## config.mk

```make
export PLATFORM = ihp-sg13g2
export DESIGN_NAME = imem_fetch_arbiter
export DESIGN_NICKNAME = d
export VERILOG_FILES = /design/src/rtl/imem_fetch_arbiter.sv
export SDC_FILE = /design/constraint.sdc
export NUM_CORES = 1
export LEC_CHECK = 0
export BUFFER_PORTS_ARGS = -buffer_cell sg13g2_buf_4
export CAP_MARGIN = 5
export CORE_MARGIN = 20
export CORE_UTILIZATION = 51
export DETAILED_ROUTE_END_ITERATION = 10
export HOLD_SLACK_MARGIN = 0.05
export PLACE_DENSITY = 0.91
export SYNTH_ARGS = -nofsm -noshare
export SYNTH_HDL_FRONTEND = slang
export SYNTH_SLANG_ARGS = --single-unit
```

## constraint.sdc

```tcl
create_clock -name clk -period 2.4 [get_ports clk]
set_input_delay 0.24 -clock clk [delete_from_list [all_inputs] [get_ports clk]]
set_output_delay 0.24 -clock clk [all_outputs]
set_load 0.005 [all_outputs]
```

## src/rtl/imem_fetch_arbiter.sv

```systemverilog
// imem_fetch_arbiter: shares one byte-wide dual-port BRAM between an
// instruction fetch port (32-bit word reads) and a loader port (32-bit word
// writes). Each word moves as two byte pairs: low half on ports A/B, then the
// high half.
//
// Optional feature: define IMEM_MISALIGN_TRAP_EN to flag fetches whose
// addr[1:0] is nonzero. Such a fetch skips the BRAM and answers err=1 and
// data=0. In the default build addr[1:0] is ignored and fetch_rsp_err is 0.
//
// state   | meaning
// --------+------------------------------------------------------------
// IDLE    | arbitrate; ready goes only to the granted requester
// RD_LO   | read bytes base+0/base+1
// RD_HI   | read bytes base+2/base+3; capture the low half of the word
// RD_WAIT | no enables; capture the high half of the word
// RSP     | fetch_rsp_valid held with stable data until fetch_rsp_ready
// WR_LO   | write bytes base+0/base+1 from load_data[15:0]
// WR_HI   | write bytes base+2/base+3 from load_data[31:16]
// DONE    | load_done pulse for one cycle
module imem_fetch_arbiter #(
  parameter int unsigned LOAD_PRIO = 0
) (
  input  logic        clk,
  input  logic        rst,
  input  logic        fetch_req_valid,
  output logic        fetch_req_ready,
  input  logic [11:0] fetch_addr,
  output logic        fetch_rsp_valid,
  input  logic        fetch_rsp_ready,
  output logic [31:0] fetch_rsp_data,
  output logic        fetch_rsp_err,
  input  logic        load_req_valid,
  output logic        load_req_ready,
  input  logic [11:0] load_addr,
  input  logic [31:0] load_data,
  output logic        load_done,
  output logic        bram_ena,
  output logic        bram_enb,
  output logic        bram_wea,
  output logic        bram_web,
  output logic [11:0] bram_addra,
  output logic [11:0] bram_addrb,
  output logic [7:0]  bram_dina,
  output logic [7:0]  bram_dinb,
  input  logic [7:0]  bram_douta,
  input  logic [7:0]  bram_doutb
);

  typedef enum logic [2:0] {
    IDLE, RD_LO, RD_HI, RD_WAIT, RSP, WR_LO, WR_HI, DONE
  } state_t;

  state_t      state;
  logic        last_load;
  logic [9:0]  word_q;
  logic [15:0] wr_hi_q;
  logic        grant_load;
  logic        misaligned;

  // Byte-offset bits of the load address never matter; addresses are word based.
`ifdef IMEM_MISALIGN_TRAP_EN
  logic        err_q;
  logic [1:0]  unused_addr_bits;
  assign unused_addr_bits = load_addr[1:0];
  assign misaligned       = |fetch_addr[1:0];
  assign fetch_rsp_err    = err_q;
`else
  logic [3:0]  unused_addr_bits;
  assign unused_addr_bits = {fetch_addr[1:0], load_addr[1:0]};
  assign misaligned       = 1'b0;
  assign fetch_rsp_err    = 1'b0;
`endif

  // Arbitration: a lone requester always wins; on a tie the loader wins when
  // LOAD_PRIO is set, otherwise whoever was not granted last.
  always_comb begin
    grant_load = 1'b0;
    if (load_req_valid) begin
      if (!fetch_req_valid)    grant_load = 1'b1;
      else if (LOAD_PRIO != 0) grant_load = 1'b1;
      else                     grant_load = ~last_load;
    end
  end

  // Ready is gated by rst so every output reads 0 while reset is held.
  assign fetch_req_ready = ~rst & (state == IDLE) & fetch_req_valid & ~grant_load;
  assign load_req_ready  = ~rst & (state == IDLE) & grant_load;

  // Sequencer: the state register and all registered outputs.
  always_ff @(posedge clk or posedge rst) begin
    if (rst) begin
      state           <= IDLE;
      last_load       <= 1'b1;
      word_q          <= 10'h0;
      wr_hi_q         <= 16'h0;
      fetch_rsp_data  <= 32'h0;
      fetch_rsp_valid <= 1'b0;
      load_done       <= 1'b0;
      bram_ena        <= 1'b0;
      bram_enb        <= 1'b0;
      bram_wea        <= 1'b0;
      bram_web        <= 1'b0;
      bram_addra      <= 12'h0;
      bram_addrb      <= 12'h0;
      bram_dina       <= 8'h0;
      bram_dinb       <= 8'h0;
`ifdef IMEM_MISALIGN_TRAP_EN
      err_q           <= 1'b0;
`endif
    end else begin
      case (state)
        IDLE: begin
          if (fetch_req_ready) begin
            last_load <= 1'b0;
            word_q    <= fetch_addr[11:2];
`ifdef IMEM_MISALIGN_TRAP_EN
            err_q     <= misaligned;
`endif
            if (misaligned) begin
              state <= RD_WAIT;
            end else begin
              state      <= RD_LO;
              bram_ena   <= 1'b1;
              bram_enb   <= 1'b1;
              bram_wea   <= 1'b0;
              bram_web   <= 1'b0;
              bram_addra <= {fetch_addr[11:2], 2'b00};
              bram_addrb <= {fetch_addr[11:2], 2'b01};
            end
          end else if (load_req_ready) begin
            last_load  <= 1'b1;
            word_q     <= load_addr[11:2];
            wr_hi_q    <= load_data[31:16];
            state      <= WR_LO;
            bram_ena   <= 1'b1;
            bram_enb   <= 1'b1;
            bram_wea   <= 1'b1;
            bram_web   <= 1'b1;
            bram_addra <= {load_addr[11:2], 2'b00};
            bram_addrb <= {load_addr[11:2], 2'b01};
            bram_dina  <= load_data[7:0];
            bram_dinb  <= load_data[15:8];
          end
        end
        RD_LO: begin
          bram_addra <= {word_q, 2'b10};
          bram_addrb <= {word_q, 2'b11};
          state      <= RD_HI;
        end
        RD_HI: begin
          fetch_rsp_data[15:0] <= {bram_doutb, bram_douta};
          bram_ena             <= 1'b0;
          bram_enb             <= 1'b0;
          state                <= RD_WAIT;
        end
        RD_WAIT: begin
`ifdef IMEM_MISALIGN_TRAP_EN
          if (err_q) fetch_rsp_data <= 32'h0;
          else       fetch_rsp_data[31:16] <= {bram_doutb, bram_douta};
`else
          fetch_rsp_data[31:16] <= {bram_doutb, bram_douta};
`endif
          fetch_rsp_valid <= 1'b1;
          state           <= RSP;
        end
        RSP: begin
          if (fetch_rsp_ready) begin
            fetch_rsp_valid <= 1'b0;
            state           <= IDLE;
          end
        end
        WR_LO: begin
          bram_addra <= {word_q, 2'b10};
          bram_addrb <= {word_q, 2'b11};
          bram_dina  <= wr_hi_q[7:0];
          bram_dinb  <= wr_hi_q[15:8];
          state      <= WR_HI;
        end
        WR_HI: begin
          bram_ena  <= 1'b0;
          bram_enb  <= 1'b0;
          bram_wea  <= 1'b0;
          bram_web  <= 1'b0;
          load_done <= 1'b1;
          state     <= DONE;
        end
        DONE: begin
          load_done <= 1'b0;
          state     <= IDLE;
        end
        default: state <= IDLE;
      endcase
    end
  end

endmodule
```

==> metrics.txt, run 1 <==
critical path capture point type primary output; slowest stage delay, CP 0.34 ns; WP depth 5; routed vias about 3,400; DR WL Metal3 between 6 and 7 mm; Sink Count 94; CTS Hold Bufs 0; Remaining Overflow, GRT 0; CTS tree done; DIE HEIGHT 160.8 um; WHS Path Cells 3; Total Power a little over 6 mW; Final Hold Viols 0; total negative slack 0 ns; drt first pass iters 4; status complete, but fails checks; Setup crit start kind register; Worst VDD drop between 8 and 9 mV; antenna-violating nets left 0; pin count of the biggest net entering global routing 17; final period utilization between 70% and 80%; Critical Path AT ~1.6 ns; Critical Path RT 2.16 ns; flop-to-flop setup slack ~0.80 ns; Final min period roughly 1.9 ns; clock skew between 0.003 and 0.004 ns; # setup viols final 0; commonest non-fill, non-tap cell in the layout buf_4; CP bufs+invs 3; starting density of the core between 50% and 60%; Clock transition at path regs 0.03 ns; vias in the first global route 3,441; reg2reg end bram_dinb[5]; register area share after synthesis roughly 62%; Synth top area share between 60% and 70%; worst min path class primary input to register; fin. max-slew vios 0; vias per cell roughly 6; core area around 14,000 um2; f_max ~540 MHz; port bufs ~150; fillers 579; Residual DRC 0; pins over their fanout limit 1; clk root buf buf_4; Max clock buf depth 2; DRT Metal2 WL approximately 9.1 mm; commonest non-fill, non-tap cells in the layout 152 x buf_4, 94 x dfrbpq_1, 55 x nand2_1; worst skew pair latency 0.33 ns; layout cell share with drive strength beyond 1 30.76%; Final Wtd Congestion roughly 0.55; Tap Cells 0; Syn Std Cell Area roughly 7400 um2; syn_area_per_cell around 20 um2; RSZ-0062 raised after global routing no; Final Util a little under three quarters; power density over cell area between 600 and 700 nW/um2; r2r startpoint state[0]; Cell variety after synth 25; I/O pin count between 150 and 200; layout net count between 600 and 700; first-pass GRT wire length roughly 25 mm; Setup Fix Bufs, Post-CTS 0; dpl cells roughly 540; crit-path max FO 8; Synth Register Bits between 90 and 100; HPWL Detailed 13.20 mm; row cnt 31; hold path endpoint wr_hi_q[0]; post-cts resize count 0; area delta synth->final 34.71%; Rel. slew slack between 80 and 90%; actual slew at the worst max-slew pin 0.3352 ns; Setup Crit Path Kind register to primary output; Crit-path slowest cell nand3_1; synthesized instance count approximately 380; area of the die approximately 26,000 um2; Worst path top cell family by delay simple AND/OR/NAND/NOR gates; Finished Layout Cells 556; antenna violations before repair 0; ant diodes 0; Static Leak about 350 nW; DR top layer Metal4; failing checks max-fanout violations; synthesis warning total 1; First DRT Iteration DRCs between 150 and 200; MaxCap Viol Count 0; CTS Buf Count 17; Die Width 160.8 um; top cells by area in the synthesized netlist dfrbpq_1 62%, mux2_1 7.8%, nand2_1 5.4%; hold path start load_data[16]; H-tree Lvls 4; Routed WL roughly 16 mm; routed len/inst just under 30 um; routed length on Metal4 434 um; Worst R2R Path Depth 7; cell taking the most area after synthesis dfrbpq_1; crit-path cells nor4_2, nand3_1, inv_4, buf_1, buf_4; GR Util All Layers under 10%
logic make-up (layout without fill, tap and decap cells):
logic type             count (synthesis)  count (layout)  share of synthesized area (%)
buffers and inverters                 63             239                          6.581
flip-flops                            94              94                          61.86
AO/OA/AOI/OAI                         98              98                          13.15
multiplexers                          32              32                          7.800
AND/OR/NAND/NOR                       91              91                          10.51
other                                  1               2                        0.09750
tightest hold or removal path: stages:
cell	delay [ns]
buf_4	0.06
nand2_1	0.03
o21ai_1	0.04
metrics by stage:
stage / instance area [um2] / hold WS [ns] / setup WS (ns)
floorplan: 7452 / 0.2630 / 0.3306
CTS: 10010 / 0.05812 / 0.5383
global placement: 9609 / 0.2718 / 0.8631
global route: 10030 / 0.05086 / 0.3935
detailed placement: 9609 / 0.2770 / 0.7527
finish: 10030 / 0.07223 / 0.5493
worst max path at each step:
stage                     slack (ns)             end      from
after floorplan                 0.33  bram_addra[11]       rst
after global placement          0.86    bram_dina[7]       rst
after detailed placement        0.75    bram_dinb[1]       rst
after CTS                       0.54  load_req_ready  state[0]
after global routing            0.39  load_req_ready  state[0]
final                           0.55  load_req_ready  state[0]
per-layer routing:
metal / up-vias / track usage [%]
Metal4: 0 / 0
Metal3: 86 / 12.55
Metal2: 1586 / 23.08
Metal1: 1720 / -
Metal5: - / 0
synth_stat cells (all sizes together):
| master | count |
|---|---|
| inv | 24 |
| buf | 39 |
| mux2 | 32 |
| nor4 | 1 |
| nand2b | 1 |
| a221oi | 10 |
| tielo | 1 |
| nand3b | 1 |
| nor2 | 2 |
| dfrbpq | 94 |
| a21oi | 28 |
| or2 | 2 |
| nand2 | 55 |
| a22oi | 18 |
| o21ai | 41 |
| and2 | 11 |
| and3 | 11 |
| nor2b | 3 |
| a21o | 1 |
| nand3 | 4 |
registers in the layout, summed over array words and instances, names as in the netlist, 3 cells and up:
name            count
wr_hi_q            16
bram_dina           8
word_q             10
fetch_rsp_data     32
state               3
bram_dinb           8
bram_addrb         11
where the power goes:
group	internal (mW)	switching [mW]
Sequential	3.18	0.302
Combinational	1.11	0.748
Clock	0.504	0.367
final cells by class:
type | count | area [um2] | share of cell area, %
clock buffer | 17 | 391.9 | 3.908
sequential | 94 | 4605 | 45.92
timing repair buffer | 196 | 2527 | 25.20
clock inverter | 2 | 10.89 | 0.1086
tie | 2 | 14.52 | 0.1447
inverter | 24 | 136.1 | 1.357
multi-input combinational | 221 | 2342 | 23.36
(Power assumes the default switching activity.)
==> inputs of run 2 (changes only) <==
- ABC_AREA: unset -> 1
- CORE_UTILIZATION: 51 -> 46
- PLACE_DENSITY: 0.91 -> 0.87
- clock period: 2.4 -> 1.6 ns (I/O delays scaled with it)
==> run 2 against run 1 <==
Against the previous run:
- the flow still finishes with violations (max-fanout violations)
- via count grew 13%
- clock power increased by 52%
- non-clock buffer count rose by 55
- worst hold slack improved by 0.0099 ns
- sequential power rose by 48%
- routed wire length grew 14%
- count of clock-buffer cells in the layout unchanged
- highest routed layer unchanged
- total power up 50%
- clock skew decreased by 0.00081 ns
- first-iteration DRC count shrank 6.0%
- critical path depth grew 3
==> metrics.txt, run 2 <==
Final Wtd Congestion 0.5296 (-3.2%); vias per cell 5.610 (-8.0%); pins over their fanout limit 1 (unchanged); Synth Register Bits 94 (unchanged); row cnt 33 (+6.5%); Remaining Overflow, GRT 0 (unchanged); cell with the most instances after synthesis nand2_1; GR Util All Layers 8.863% (+0.28 points); crit-path max FO 8 (unchanged); layout cell share with drive strength beyond 1 26.75% (-4.0 points); I/O pin count 158 (unchanged); vias in the first global route 3,942 (+15%); r2r startpoint state[0]; f_max about 670 MHz; Worst R2R Path Depth 9 (+2); Critical Path RT 1.44 ns (-0.72 ns); area delta synth->final 46.66%; drt first pass iters 4 (unchanged); HPWL Detailed 14.09 mm (+6.8%); First DRT Iteration DRCs 171 (-6.0%); register area share after synthesis 60.79% (-1.1 points); cell taking the most area after synthesis dfrbpq_1; WHS Path Cells 4 (+1); crit-path cells nor2_2, nand3_1, buf_4, nor2_2, buf_8, buf_1, buf_2, buf_4; slowest stage delay, CP 0.23 ns (-0.11 ns); fin worst setup slack 0.1042 ns (-0.4452 ns); Routed WL 18.52 mm (+14%); commonest non-fill, non-tap cells in the layout 153 x buf_4, 112 x nand2_1, 94 x dfrbpq_1; DRT Metal2 WL 11.23 mm (+23%); Syn Std Cell Area 7575 um2 (+1.8%); synthesized instance count 451 (+19%); top cells by area in the synthesized netlist dfrbpq_1 61%, nand2_1 11%, nand3_1 6.7%; Cell variety after synth 19 (-24%); Tap Cells 0 (unchanged); antenna-violating nets left 0 (unchanged); worst min path class primary input to register; Die Width 168.3 um (+4.7%); layout net count 761 (+20%); clk root buf buf_4; largest registers fetch_rsp_data (32), wr_hi_q (16), bram_addrb (11); Rel. slew slack 81.32% (-5.3 points); Post-synth top cells 112 x nand2_1, 94 x dfrbpq_1, 56 x nand3_1, 38 x nor2_1, 34 x o21ai_1; antenna violations before repair 0 (unchanged); status complete, but fails checks; core area 15,990 um2 (+13%); worst skew pair latency 0.33 ns (about the same); clock skew 0.002876 ns (-0.0008105 ns); final period utilization around 93%; total negative slack 0 ns (unchanged); routed len/inst 27.07 um (-7.5%); Clock transition at path regs 0.03 ns (about the same); Setup Crit Path Kind register to primary output; RSZ-0062 raised after global routing no; Critical Path AT 1.34 ns (-0.27 ns); Largest Register fetch_rsp_data; DR WL Metal3 6.758 mm (+0.52%); critical path capture point type primary output; Hold WS 0.08209 ns (+0.009867 ns); port bufs 151 (unchanged); Final min period 1.496 ns; Final Hold Viols 0 (unchanged); max reg flops 32 (unchanged); CTS Buf Count 17 (unchanged); Static Leak 416.3 nW (+18%); routed length on Metal4 530 um (+22%); routed vias 3,837 (+13%); MaxCap Viol Count 0 (unchanged); reg2reg end word_q[2]; fin. max-slew vios 0 (unchanged); first-pass GRT wire length 28.25 mm (+13%); Synth Flop Type dfrbpq_1; starting density of the core 47.38% (-5.3 points); Sink Count 94 (unchanged); power density over cell area 835.8 nW/um2 (+35%); Crit-path slowest cell dfrbpq_1; # setup viols final 0 (unchanged); ant diodes 0 (unchanged); failing checks max-fanout violations; Synth top area share 60.79% (-1.1 points); pin count of the biggest net entering global routing 17 (unchanged); hold path start fetch_rsp_ready; DIE HEIGHT 168.3 um (+4.7%); Max clock buf depth 2 (unchanged); commonest non-fill, non-tap cell in the layout buf_4; Final Util 69.49% (-1.5 points); synthesis warning total 1 (unchanged); Setup crit start kind register; H-tree Lvls 4 (unchanged); syn_area_per_cell 16.80 um2 (-14%); flop-to-flop setup slack 0.28 ns (-0.52 ns); pre-CTS WS 0.2445 ns (-0.5081 ns); CTS tree done; hold path endpoint state[2]; area of the die 28,330 um2 (+9.6%); Worst VDD drop 8.550 mV (+0.22%); actual slew at the worst max-slew pin 0.4683 ns (+0.1331 ns); Residual DRC 0 (unchanged)
==> run 2: changes by cell type in the layout (fill, tap and decap cells not counted), sizes merged, moves of 16 or more <==
cell         delta
nand2          +57
mux2           -16
nand3          +52
a22oi          -18
dlygate4sd3    +48
a21oi          -16
nor2           +38
==> run 2: cell families (layout without fill, tap and decap cells) <==
| logic type | Yosys count | count (layout) | share of synthesized area (%) |
|---|---|---|---|
| and+or+nand+nor | 223 | 223 | 23.19 |
| other | 1 | 2 | 0.09581 |
| AOI/OAI and AO/OA | 50 | 50 | 6.180 |
| buffers and inverters | 67 | 299 | 5.916 |
| muxes | 16 | 16 | 3.832 |
| DFF | 94 | 94 | 60.79 |
==> run 2: how the worst max path moves through the flow <==
stage	startpoint	end	slack, ns	cells past startpoint
floorplan	rst	wr_hi_q[10]	0.24	6
global placement	rst	bram_dina[5]	0.30	6
detailed placement	state[0]	bram_addrb[2]	0.24	9
CTS	state[0]	load_req_ready	-0.02	7
global route	state[2]	load_req_ready	0.01	8
finish	state[0]	load_req_ready	0.10	8
==> run 2: power by group <==
group	internal [mW]	switching (mW)
combinational	1.56	1.25
sequential	4.71	0.445
clock	0.757	0.561
total	7.03	2.25
==> run 2: cell type report <==
type                            count  area (um2)
Sequential cell                    94        4605
Fill cell                         683        4877
Timing Repair Buffer              251        3395
Inverter                           29       166.9
Clock buffer                       17       391.9
Multi-Input combinational cell    289        2526
Tie cell                            2       14.52
Clock inverter                      2       10.89
==> run 2: worst max-delay path, delay by kind of cell, from the launching register on <==
family / cells / cell delay [ns]
simple gates: 3 / 0.26
buf+inv: 5 / 0.52
flops: 1 / 0.23
==> run 2: what timing repair did <==
item                                   CTS  global route
hold buffers                            49             0
setup buffers                            0             1
pin swaps                                0             1
endpoints found under the hold margin   67             0
gates cloned                             0             0
setup endpoints to repair                2             2
gates resized for setup                  2             3
==> run 2: per-stage QoR <==
step / power (mW) / cell area (um2) / instances
after floorplan: 6.280 / 7588 / 452
after global placement: 7.756 / 9878 / 615
after detailed placement: 7.891 / 9878 / 615
after CTS: 9.303 / 11090 / 683
after global routing: 9.762 / 11110 / 684
final: 9.285 / 11110 / 684
==> run 2: per-layer routing <==
| metal | track usage (%) | vias up | part of all wire (%) |
|---|---|---|---|
| Metal5 | 0 | - | 0 |
| Metal3 | 11.42 | 87 | 37 |
| Metal2 | 25.84 | 1763 | 61 |
| Metal1 | - | 1987 | - |
| Metal4 | 0 | 0 | 2.9 |
